<file path="config.mk">
export PLATFORM = asap7
export DESIGN_NAME = dsp_i2s_transmitter_flat
export DESIGN_NICKNAME = d
export VERILOG_FILES = /design/src/rtl/dsp_audio_pkg.sv /design/src/rtl/dsp_i2s_transmitter_if.sv /design/src/rtl/dsp_i2s_transmitter.sv /design/src/flat_wrapper.sv
export SDC_FILE = /design/constraint.sdc
export NUM_CORES = 1
export LEC_CHECK = 0
export BUFFER_PORTS_ARGS = -buffer_cell BUFx2_ASAP7_75t_R
export CAP_MARGIN = 20
export CORE_ASPECT_RATIO = 0.6
export CORE_MARGIN = 1
export CORE_UTILIZATION = 40
export CORNER = TC
export DETAILED_ROUTE_END_ITERATION = 10
export SYNTH_ARGS = -nofsm -noshare
export SYNTH_HDL_FRONTEND = slang
export SYNTH_SLANG_ARGS = --single-unit
</file>
<file path="constraint.sdc">
# times in ps, capacitances in fF
create_clock -name clock -period 680 [get_ports clock]
set_input_delay 102 -clock clock [delete_from_list [all_inputs] [get_ports clock]]
set_output_delay 102 -clock clock [all_outputs]
set_load 2 [all_outputs]
</file>
<file path="src/rtl/dsp_audio_pkg.sv">
// Shared audio constants and the I2S transmitter state type used by the mixer,
// the transmitter and the I2S receiver model.
package dsp_audio_pkg;

  localparam int unsigned SAMPLE_WIDTH      = 16;
  localparam int unsigned CLOCKS_PER_SAMPLE = 4 * SAMPLE_WIDTH;

  typedef enum logic [1:0] {
    IDLE  = 2'd0,
    RUN   = 2'd1,
    DRAIN = 2'd2
  } i2s_state_t;

endpackage

</file>
<file path="src/rtl/dsp_i2s_transmitter_if.sv">
// Sample handoff from the DSP output latch plus the I2S serial lines to the DAC.
interface dsp_i2s_transmitter_if #(
  parameter int unsigned SAMPLE_WIDTH = dsp_audio_pkg::SAMPLE_WIDTH
);

  logic signed [SAMPLE_WIDTH-1:0] sample_l;
  logic signed [SAMPLE_WIDTH-1:0] sample_r;
  logic                           sample_valid;
  logic                           i2s_bclk;
  logic                           i2s_lrclk;
  logic                           i2s_sdata;

  modport master (
    output sample_l, sample_r, sample_valid,
    input  i2s_bclk, i2s_lrclk, i2s_sdata
  );

  modport slave (
    input  sample_l, sample_r, sample_valid,
    output i2s_bclk, i2s_lrclk, i2s_sdata
  );

endinterface

</file>
<file path="src/rtl/dsp_i2s_transmitter.sv">
// Double-buffered stereo I2S serializer: one frame of 4*SAMPLE_WIDTH clocks per
// sample pair, with underrun/overrun status.
module dsp_i2s_transmitter #(
  parameter int unsigned SAMPLE_WIDTH = dsp_audio_pkg::SAMPLE_WIDTH
) (
  input  logic                        clock,
  input  logic                        reset,
  input  logic                        enable,
  input  logic                        mute,
  input  logic                        status_clear,
  dsp_i2s_transmitter_if.slave        io,
  output logic                        running,
  output logic                        overrun,
  output logic [7:0]                  underrun_count
);
  import dsp_audio_pkg::*;

  localparam int unsigned FRAME_CLKS = 4 * SAMPLE_WIDTH;
  localparam int unsigned PHASE_W    = $clog2(FRAME_CLKS);
  localparam int unsigned SLOT_W     = PHASE_W - 1;
  localparam int unsigned WORD_W     = 2 * SAMPLE_WIDTH;

  localparam logic [PHASE_W-1:0] PHASE_LAST   = PHASE_W'(FRAME_CLKS - 1);
  localparam logic [SLOT_W-1:0]  SLOT_LAST    = SLOT_W'(WORD_W - 1);
  localparam logic [SLOT_W-1:0]  LR_HIGH_FIRST = SLOT_W'(SAMPLE_WIDTH - 1);
  localparam logic [SLOT_W-1:0]  LR_HIGH_LAST  = SLOT_W'(WORD_W - 2);

  i2s_state_t          state;
  i2s_state_t          state_next;
  logic [PHASE_W-1:0]  phase;
  logic [SLOT_W-1:0]   slot;
  logic [WORD_W-1:0]   tx_word;
  logic [WORD_W-1:0]   hold_reg;
  logic [WORD_W-1:0]   sample_word;
  logic                hold_fresh;
  logic                boundary;
  logic                bclk_d;
  logic                lrclk_d;
  logic                sdata_d;

  assign slot        = phase[PHASE_W-1:1];
  assign sample_word = {io.sample_l, io.sample_r};
  assign boundary    = (state != IDLE) && (phase == PHASE_LAST);

  always_ff @(posedge clock or negedge reset) begin
    if (!reset) state <= IDLE;
    else        state <= state_next;
  end

  always_comb begin
    state_next = state;
    unique case (state)
      IDLE:    if (io.sample_valid && enable) state_next = RUN;
      RUN:     if (boundary && !enable)       state_next = DRAIN;
      DRAIN:   if (boundary)                  state_next = IDLE;
      default: state_next = IDLE;
    endcase
  end

  // tx_word is indexed by slot instead of shifted; LRCLK leads the MSB by one slot.
  always_comb begin
    bclk_d  = 1'b0;
    lrclk_d = 1'b0;
    sdata_d = 1'b0;
    if (state != IDLE) begin
      bclk_d  = phase[0];
      lrclk_d = (slot >= LR_HIGH_FIRST) && (slot <= LR_HIGH_LAST);
      sdata_d = tx_word[SLOT_LAST - slot];
    end
  end

  always_ff @(posedge clock or negedge reset) begin
    if (!reset) begin
      io.i2s_bclk  <= 1'b0;
      io.i2s_lrclk <= 1'b0;
      io.i2s_sdata <= 1'b0;
      running      <= 1'b0;
    end else begin
      io.i2s_bclk  <= bclk_d;
      io.i2s_lrclk <= lrclk_d;
      io.i2s_sdata <= sdata_d;
      running      <= (state_next == RUN);
    end
  end

  always_ff @(posedge clock or negedge reset) begin
    if (!reset) begin
      phase      <= '0;
      tx_word    <= '0;
      hold_reg   <= '0;
      hold_fresh <= 1'b0;
    end else begin
      unique case (state)
        IDLE: begin
          phase <= '0;
          if (io.sample_valid && enable) tx_word <= sample_word;
        end
        RUN: begin
          phase <= boundary ? '0 : phase + PHASE_W'(1);
          if (!boundary) begin
            if (io.sample_valid) begin
              hold_reg   <= sample_word;
              hold_fresh <= 1'b1;
            end
          end else begin
            // A boundary strobe bypasses hold_reg, so an underrun later replays
            // the last sample that went through the hold register.
            hold_fresh <= 1'b0;
            if (!enable || mute)      tx_word <= '0;
            else if (io.sample_valid) tx_word <= sample_word;
            else                      tx_word <= hold_reg;
          end
        end
        DRAIN: begin
          phase   <= boundary ? '0 : phase + PHASE_W'(1);
          tx_word <= '0;
        end
        default: phase <= '0;
      endcase
    end
  end

  always_ff @(posedge clock or negedge reset) begin
    if (!reset) begin
      overrun        <= 1'b0;
      underrun_count <= '0;
    end else if (status_clear) begin
      overrun        <= 1'b0;
      underrun_count <= '0;
    end else begin
      if ((state == RUN) && !boundary && io.sample_valid && hold_fresh)
        overrun <= 1'b1;
      if ((state == RUN) && boundary && enable && !io.sample_valid && !hold_fresh
          && (underrun_count != '1))
        underrun_count <= underrun_count + 8'd1;
    end
  end

endmodule

</file>
<file path="src/flat_wrapper.sv">
// flat-port wrapper written by rule: the top's interface ports become plain ports
module dsp_i2s_transmitter_flat import dsp_audio_pkg::*;
#(
  parameter int unsigned SAMPLE_WIDTH = dsp_audio_pkg::SAMPLE_WIDTH
)
  (clock, reset, enable, mute, status_clear, running, overrun, underrun_count, io_sample_l, io_sample_r, io_sample_valid, io_i2s_bclk, io_i2s_lrclk, io_i2s_sdata);
  dsp_i2s_transmitter_if #(.SAMPLE_WIDTH(SAMPLE_WIDTH)) io_i ();
  input  logic clock;
  input  logic reset;
  input  logic enable;
  input  logic mute;
  input  logic status_clear;
  output logic running;
  output logic overrun;
  output logic [7:0] underrun_count;
  input wire logic [$bits(io_i.sample_l)-1:0] io_sample_l;
  input wire logic [$bits(io_i.sample_r)-1:0] io_sample_r;
  input wire logic [$bits(io_i.sample_valid)-1:0] io_sample_valid;
  output wire logic [$bits(io_i.i2s_bclk)-1:0] io_i2s_bclk;
  output wire logic [$bits(io_i.i2s_lrclk)-1:0] io_i2s_lrclk;
  output wire logic [$bits(io_i.i2s_sdata)-1:0] io_i2s_sdata;
  assign io_i.sample_l = io_sample_l;
  assign io_i.sample_r = io_sample_r;
  assign io_i.sample_valid = io_sample_valid;
  assign io_i2s_bclk = io_i.i2s_bclk;
  assign io_i2s_lrclk = io_i.i2s_lrclk;
  assign io_i2s_sdata = io_i.i2s_sdata;
  dsp_i2s_transmitter #(.SAMPLE_WIDTH(SAMPLE_WIDTH)) u_core (.clock(clock), .reset(reset), .enable(enable), .mute(mute), .status_clear(status_clear), .io(io_i), .running(running), .overrun(overrun), .underrun_count(underrun_count));
endmodule
</file>
======== Word-level counts from Yosys, hierarchy flattened ========
Index checks and enable logic that the tools add are counted.
cells by class
  multiplexer cells ....................... 22
  shifts and indexed selects .............. 0
  divide/modulo/power cells ............... 0
  magnitude comparators ................... 3
  $add $sub $neg .......................... 3
  bitwise gates (word level) .............. 1
  reductions and logical operators ........ 27
  equality and inequality tests ........... 7
  multiply operators ...................... 0
operator list
  cell                 number
  $mux 32              4
  $pmux 32 s3          1
  $mux 8               2
  $logic_and 1x1->1    12
  $mux 6               2
  $add 8x1->8 const B  1
  $mux 1               8
  $ne 8x8->1 const B   1
  $reduce_bool 2->1    4
  $add 6x1->6 const B  1
  $eq 6x6->1 const B   1
  $lt 5x6->1 const B   1
  $mux 2               3
  $pmux 2 s3           1
  $bmux 1 s5           1
  $ge 5x4->1 const B   1
  $le 5x5->1 const B   1
  $sub 5x5->5 const A  1
  $eq 2x1->1 const B   2
  $logic_not 1->1      4
  $ne 2x1->1 const B   2
  $reduce_and 2->1     2
  $reduce_and 3->1     1
  $reduce_bool 3->1    1
  other kinds (5)      5
storage, ports and cells
  bits in writable memories ............... 0
  bits in latches ......................... 0
  flip-flop bits (word level) ............. 86
  output and inout bits ................... 13
  memories ................................ 0
  memory bits (read-only) ................. 0

======== Longest topological paths before layout ========
Gate-level depths: netlist of run 1.
  depth after elaboration ................. 9
  depth in mapped cells ................... 7
  depth with buffers taken out ............ 5

======== Worst setup path after synthesis of run 1 ========
OpenSTA, ideal clock, no wires.
  kind .................................... flip-flop to flip-flop
  start point ............................. reg u_core.phase[2]
  end point ............................... reg u_core.hold_reg[0]
  path slack .............................. 400.2 ps
  path buffers ............................ 2
  arrival time ............................ 271.4 ps
  clock period less this slack ............ 279.8 ps
  setup time .............................. 8.4 ps
  cell stages (with the launch flop) ...... 8
  required time ........................... 671.6 ps
  cell sequence ........................... DFFASRHQNx1 -> BUFx6f -> OR5x2 -> NOR2x2 -> NOR2x2 -> BUFx6f -> AND2x2 -> AO21x2
between the ends
  word-level cells in the longest chain between the ends .. 4
RTL lines
  what                               line                        text
  from (decl)                        dsp_i2s_transmitter.sv:30   logic [PHASE_W-1:0] phase;
  from (signal assigned)             dsp_i2s_transmitter.sv:99   phase <= boundary ? '0 : phase + PHASE_W'(1);
  from (signal assigned)             dsp_i2s_transmitter.sv:115  phase <= boundary ? '0 : phase + PHASE_W'(1);
  $eq 6x6->1                         dsp_i2s_transmitter.sv:43   assign boundary = (state != IDLE) && (phase == PHASE_LAST);
  $logic_and 1x1->1                  dsp_i2s_transmitter.sv:43
  $not 1->1 (no source line)         -
  $reduce_and 2->1 (no source line)  -
  to (signal assigned)               dsp_i2s_transmitter.sv:102  hold_reg <= sample_word;
  to (decl)                          dsp_i2s_transmitter.sv:33   logic [WORD_W-1:0] hold_reg;
No other way between the ends.
A chain may end at the register's enable or synchronous reset.

======== Worst setup path after layout of run 1 ========
  start point ............................. reg u_core.phase[2]
  end point ............................... reg u_core.tx_word[9]
between the ends
  word-level cells in the longest chain between the ends .. 4
RTL lines
  what                               line                        text
  $eq 6x6->1                         dsp_i2s_transmitter.sv:43
  $logic_and 1x1->1                  dsp_i2s_transmitter.sv:43
  $ne 2x1->1 (no source line)        -
  $reduce_and 3->1 (no source line)  -
  to (signal assigned)               dsp_i2s_transmitter.sv:96   if (io.sample_valid && enable) tx_word <= sample_word;
  to (signal assigned)               dsp_i2s_transmitter.sv:110  else if (io.sample_valid) tx_word <= sample_word;
  to (signal assigned)               dsp_i2s_transmitter.sv:111  else tx_word <= hold_reg;
  to (decl)                          dsp_i2s_transmitter.sv:32   logic [WORD_W-1:0] tx_word;
No other way between the ends.

==> results of run 1 <==
per-layer routing:
layer / global-route usage, % / share of wire [%] / routed length (µm)
M2: 18.0 / 45 / 564
M3: 12.7 / 43 / 534
M4: 2.72 / 9.0 / 113
M5: 1.66 / 3.0 / 38
M6: 0 / 0 / 0
M7: 0 / 0 / 0
per-stage QoR:
stage | total power [W] | instances | instance area, µm² | util (%) | setup slack [ps]
after global routing | 0.000608 | 646 | 74.2 | 46.3 | 249
after global placement | 0.000499 | 630 | 72.4 | 45.2 | 261
final | 0.000585 | 646 | 74.2 | 46.3 | 263
after floorplan | 0.000477 | 534 | 69.2 | - | 400
after CTS | 0.000587 | 646 | 74.2 | 46.3 | 266
after detailed placement | 0.000500 | 631 | 72.6 | 45.3 | 264
how the worst max path moves through the flow:
stage	depth (start not counted)	startpoint	to	slack (ps)
6_report	4	u_core.phase[2]	u_core.tx_word[9]	263
5_1_grt	4	u_core.phase[2]	u_core.tx_word[22]	249
4_1_cts	4	u_core.phase[2]	u_core.tx_word[24]	266
3_5_place_dp	4	u_core.phase[2]	u_core.tx_word[23]	264
3_3_place_gp	5	u_core.phase[2]	u_core.tx_word[16]	261
2_1_floorplan	7	u_core.phase[2]	u_core.hold_reg[0]	400
final cells by class:
cell class / instances / area [µm²] / area share [%]
Sequential cell: 85 / 32.2 / 43.4
Multi-Input combinational cell: 247 / 26.6 / 35.8
Timing Repair Buffer: 53 / 4.04 / 5.45
Inverter: 89 / 3.92 / 5.29
Tie cell: 85 / 3.72 / 5.01
Tap cell: 72 / 2.10 / 2.83
Clock buffer: 12 / 1.37 / 1.85
Clock inverter: 3 / 0.233 / 0.315
Yosys cell counts:
cell type and instances:
BUFx6f 8, BUFx2 14, AO21x1 10, OR3x1 10, AND4x1 6, NOR2x2 2
AO221x1 32, OA21x2 43, NOR2x1 7, AND3x1 7, OR5x2 1, TIEHIx1 1
XNOR2x2 4, BUFx3 4, OA211x2 14, BUFx4f 2, AO21x2 29, NOR3x1 2
OR5x1 1, NOR3x2 1, AOI21x1 5, OR4x1 3, OAI21x1 2, INVx1 88
AO32x1 1, XOR2x2 2, OR2x2 2, OA222x2 1, AND2x2 42, INVx3 1
AND5x2 1, DFFASRHQNx1 85, NAND2x1 19
logic make-up after synthesis:
kind of cell | Yosys count | synth area share, %
AOI/OAI and AO/OA | 137 | 23.9
other | 1 | 0.0668
and+or+nand+nor | 104 | 15.2
buffers and inverters | 117 | 10.2
DFF | 85 | 49.2
xor gates and xnor gates | 6 | 1.47
cell usage in the layout (no fill, tap or decap), drive strengths merged, types with 10 or more instances in the layout:
cell / count
INV: 92
DFFASRHQN: 85
TIEHI: 85
BUF: 65
OA21: 43
AND2: 42
AO21: 39
AO221: 32
NAND2: 19
OA211: 14
OR3: 10
where the power goes:
part / total [W] / switching [W] / internal (W)
sequential: 0.000252 / 0.0000387 / 0.000213
combinational: 0.000245 / 0.000113 / 0.000132
clock: 0.0000878 / 0.0000496 / 0.0000382
worst max-delay path, stage by stage (launching register included):
cell and delay, ps:
DFFASRHQNx1 128, NOR3x2 31, AND5x2 61, AO21x1 116, OA21x2 51
==> results.py, run 1 <==
metrics = {
    "power": {
        "leakagePower_nw": 47.9,
        "max-vdd-ir-drop_uv": 3440,
        "power-per-cell-area_nw_per_um2": 7880,
    },
    "min_path": {
        "worst_hold_path_type": "input port to asynchronous set/reset pin",
    },
    "layout": {
        "layout-drive-gt1-share_pct": 36.8,
        "fill_cells": 876,
        "area_growth_pct": 13.2,
        "nets": 608,
        "n_antenna_cell": 0,
    },
    "critical_path": {
        "reg2reg_to": "u_core.tx_word[9]",
        "cp-start-kind": "register",
        "worst_r2r_path_depth": 4,
        "r2r_start": "u_core.phase[2]",
        "cp_max_fo": 32,
        "cp.arrival_ps": 463,
        "rrSetupSlack_ps": 263,
        "critPathKind": "register to register",
        "end_kind": "register",
        "critical_path_required_ps": 727,
    },
    "sta": {
        "fmax_mhz": 2400,
        "hold_viol": 0,
        "finClkSkew_ps": 4.47,
        "timing.hold.ws_ps": 49.1,
        "relSlewSlack_pct": 24.8,
        "min_period_ps": 417,
        "rsz0062_at_grt": "false",
        "worst_pin_slew_ps": 241,
        "timing.final.crit_share_pct": 61.3,
        "slew_viol_final": 0,
        "finalSetupViolCount": 0,
        "setup-tns-final_ps": 0,
    },
    "clock_tree": {
        "cts_max_path_buffers": 2,
        "cts.htree.levels": 3,
        "cts.sinks": 85,
        "postCtsSetupBuffers": 0,
        "clk_latency_ps": 66,
        "clkSlewWorstSetupHoldPaths_ps": 26,
        "root_buffer": "BUFx4",
        "cts_hold_buf": 0,
        "numCtsBuffers": 9,
        "cts_tree": "built",
        "post_cts_resized": 0,
    },
    "place": {
        "place.gp.congestion": 0.558,
        "io_buffers": 50,
        "dp_hpwl_um": 852,
    },
    "route": {
        "drt-total-wl_um": 1250,
        "drc": 0,
        "ant_nets": 0,
        "wl_per_cell_um": 1.93,
        "via_per_inst": 6.90,
        "dr.pass1.iters": 4,
        "drt_iter0_markers": 136,
        "num_vias": 4457,
    },
    "logic_synthesis": {
        "ys_seq_elements": 85,
        "syn_area_um2": 65.5,
        "netlist.area_leader.share_pct": 49.2,
        "synth_warnings": 1,
        "synth_top_area_cell": "DFFASRHQNx1",
        "syn_inst": 450,
        "yosys-top-cells-area": "DFFASRHQNx1, AO221x1, OA21x2, INVx1, AND2x2",
        "synth_cell_types": 33,
        "syn_area_per_cell_um2": 0.146,
        "ys_seq_area_share_pct": 49.2,
    },
    "grt": {
        "grt_pass1_wl_um": 2010,
        "grt_overflow": 0,
        "grt_max_degree": 44,
        "track_usage_pct": 7.12,
        "first_global_vias": 4119,
    },
    "floorplan": {
        "start_util_pct": 40.9,
        "die_w_um": 18.5,
        "die_h_um": 11.9,
        "core_um2": 160,
        "rows": 36,
        "dieArea_um2": 221,
        "ios": 51,
    },
    "flow_run": {
        "maxCapViolCount": 0,
    },
    "status": {
        "status": "completed",
    },
}
Note: power is estimated with default switching activity, not from simulation.
==> inputs of run 2 (changes only) <==
ABC_AREA = 1   (was not set)
clock period = 400 ps   (was 680 ps; I/O delays follow)
==> run 2 against run 1 <==
  * Design area rose by 14%
  * Non-clock buffer count rose by 9
  * Largest power group unchanged
  * Critical path type unchanged
  * Wire length increased by 16%
  * First-iteration DRC count shrank 8.1%
  * Global-route usage up 0.27 points
  * Highest routed layer unchanged
  * Hold slack worse by 39 ps
==> results.py, run 2 <==
metrics = {
    "route": {
        "ant_nets": 0,
        "wl_m2_um": 643,
        "drt_iter0_markers": 125,
        "dr.pass1.iters": 5,
        "drc": 0,
        "num_vias": 5198,
        "via_per_inst": 6.99,
        "wl_m4_um": 113,
        "dr_wl_m3_um": 647,
        "drt-total-wl_um": 1450,
        "wl_per_cell_um": 1.94,
    },
    "flow_run": {
        "maxCapViolCount": 0,
    },
    "clock_tree": {
        "cts.sinks": 85,
        "clk_latency_ps": 65,
        "cts.htree.levels": 3,
        "numCtsBuffers": 9,
        "cts_tree": "built",
        "cts_max_path_buffers": 2,
        "root_buffer": "BUFx4",
        "clkSlewWorstSetupHoldPaths_ps": 26,
    },
    "grt": {
        "grt_pass1_wl_um": 2400,
        "grt_max_degree": 65,
        "grt_overflow": 0,
        "first_global_vias": 4854,
        "track_usage_pct": 7.39,
    },
    "floorplan": {
        "die_w_um": 19.7,
        "start_util_pct": 41.4,
        "core_um2": 181,
        "dieArea_um2": 248,
        "die_h_um": 12.6,
        "rows": 38,
        "ios": 51,
    },
    "critical_path": {
        "end_kind": "register",
        "cp-startpoint": "u_core.phase[4]",
        "reg2reg_to": "u_core.tx_word[18]",
        "cpPeakStageDelay_ps": 101,
        "worst_r2r_path_depth": 6,
        "rrSetupSlack_ps": 58,
        "critPathKind": "register to register",
        "critical_path_required_ps": 448,
        "cp-start-kind": "register",
        "critical_path.top_delay_family": "flip-flops",
        "crit_path_frequent_cell": "NAND2x2",
        "cp_max_fo": 64,
        "crit_buf_inv": 1,
        "r2r_start": "u_core.phase[4]",
        "cp_slowest_cell": "DFFASRHQNx1",
        "cp.arrival_ps": 390,
        "crit_chain": "NOR2x2 > NAND3x2 > NAND2x2 > NAND2x2 > BUFx6f > OA21x2",
    },
    "sta": {
        "worst_pin_slew_ps": 172,
        "relSlewSlack_pct": 46.2,
        "finClkSkew_ps": 4.44,
        "setup_ws_ps": 58.1,
        "min_period_ps": 342,
        "timing.final.crit_share_pct": 85.5,
        "rsz0062_at_grt": "false",
        "finalSetupViolCount": 0,
        "slew_viol_final": 0,
        "fmax_mhz": 2920,
        "setup-tns-final_ps": 0,
        "hold_viol": 0,
    },
    "logic_synthesis": {
        "async_flop_share_pct": 100,
        "syn_area_um2": 74.8,
        "yosys-top-cells-area": "DFFASRHQNx1, NAND2x1, OA21x2, NOR2x1, AO22x1",
        "synth_top_area_cell": "DFFASRHQNx1",
        "ys.flop_type": "DFFASRHQNx1",
        "ys_seq_elements": 85,
        "netlist.area_leader.share_pct": 43.1,
        "syn_area_per_cell_um2": 0.138,
        "synth_warnings": 1,
        "synthTopCellsByCount": "NAND2x1, DFFASRHQNx1, OA21x2, NOR2x1, AO21x1",
        "syn_inst": 541,
        "yosysMostFrequentCell": "NAND2x1",
        "ys_seq_area_share_pct": 43.1,
        "synth_cell_types": 26,
    },
    "layout": {
        "final_common_cell": "NAND2x1",
        "n_antenna_cell": 0,
        "layout-drive-gt1-share_pct": 26.2,
        "nets": 701,
        "fill_cells": 952,
        "area_growth_pct": 13.4,
        "layout_common_cells": "NAND2x1, DFFASRHQNx1, TIEHIx1",
    },
    "power": {
        "fin_total_pwr_w": 0.000450,
        "comb_power_share_pct": 12.5,
        "clkPwrFrac_pct": 40.2,
        "p_seq_share_pct": 47.3,
        "power-per-cell-area_nw_per_um2": 5300,
        "p_switching_w": 0.000125,
        "max-vdd-ir-drop_uv": 1800,
        "switching_share_pct": 27.7,
        "p_int_w": 0.000325,
        "leakagePower_nw": 66.6,
    },
    "status": {
        "status": "completed",
    },
    "place": {
        "dp_hpwl_um": 1010,
        "dpl_worst_slack_ps": 82.0,
        "place.gp.congestion": 0.567,
        "io_buffers": 50,
    },
    "min_path": {
        "worst_hold_path_type": "input port to asynchronous set/reset pin",
    },
}
## run 2: changes by cell type in the layout (fill, tap and decap cells not counted), moves of 29 or more
cell,change
AO21x1,+33
AO21x2,-29
AO221x1,-32
NOR2x1,+54
NAND2x1,+80
AO22x1,+32
INVx1,-49
## run 2: how the worst max path moves through the flow
stage / to / slack, ps / cells past startpoint
2_1_floorplan: u_core.underrun_count[1] / 126 / 8
3_3_place_gp: u_core.overrun / 84 / 6
3_5_place_dp: u_core.underrun_count[6] / 82 / 9
4_1_cts: u_core.hold_reg[23] / 82 / 6
5_1_grt: u_core.tx_word[18] / 51 / 6
6_report: u_core.tx_word[18] / 58 / 6
## run 2: per-layer routing
layer | vias up | part of all wire [%] | global-route usage, %
M7 | - | 0 | 0
M6 | 0 | 0 | 0
M5 | 0 | 2.9 | 1.87
M2 | 2984 | 44 | 18.9
M4 | 40 | 7.8 | 2.60
M1 | 1943 | - | -
M3 | 231 | 45 | 13.2
## run 2: cell families (layout without fill, tap and decap cells)
logic type             Yosys count  after routing  share of synthesized area [%]
and+or+nand+nor                201            201                           25.0
AOI/OAI and AO/OA              179            179                           25.8
DFF                             85             85                           43.1
buffers and inverters           75            118                           6.12
other                            1             85                         0.0584
## run 2: metrics by stage
step / instances / hold slack [ps] / area, µm² / utilization [%]
2_1_floorplan: 625 / 38.8 / 78.5 / -
3_3_place_gp: 727 / 60.1 / 82.7 / 45.8
3_5_place_dp: 727 / 59.1 / 82.7 / 45.8
4_1_cts: 743 / 1.48 / 84.8 / 46.9
5_1_grt: 744 / 9.59 / 84.8 / 47.0
6_report: 744 / 10.1 / 84.8 / 47.0
## run 2: timing repair
action / 4_1_cts / 5_1_grt
gates resized for setup: 0 / 0
setup buffers: 0 / 0
hold buffers: 0 / 1
endpoints found under the hold margin: 0 / 1
## run 2: final cells by class
type,count,area (µm²),share of cell area (%)
Clock inverter,1,0.0875,0.103
Clock buffer,15,2.03,2.39
Sequential cell,85,32.2,38.0
Timing Repair Buffer,62,4.81,5.67
Multi-Input combinational cell,380,38.0,44.8
Tap cell,76,2.22,2.61
Tie cell,85,3.72,4.38
Inverter,40,1.76,2.08
## run 2: power groups by stage
stage / clock, W / combinational [W] / sequential (W)
detailed placement: 0 / 0.0000557 / 0.000218
global route: 0.000193 / 0.0000599 / 0.000213
CTS: 0.000184 / 0.0000559 / 0.000212
floorplan: 0 / 0.0000396 / 0.000218
global placement: 0 / 0.0000549 / 0.000218
finish: 0.000181 / 0.0000562 / 0.000212
## run 2: worst reg2reg max path: cells and delay by family (launching register included)
kind | cells | stage delay, ps
buf+inv | 1 | 30
simple gates | 4 | 99
compound gates | 1 | 96
flops | 1 | 101
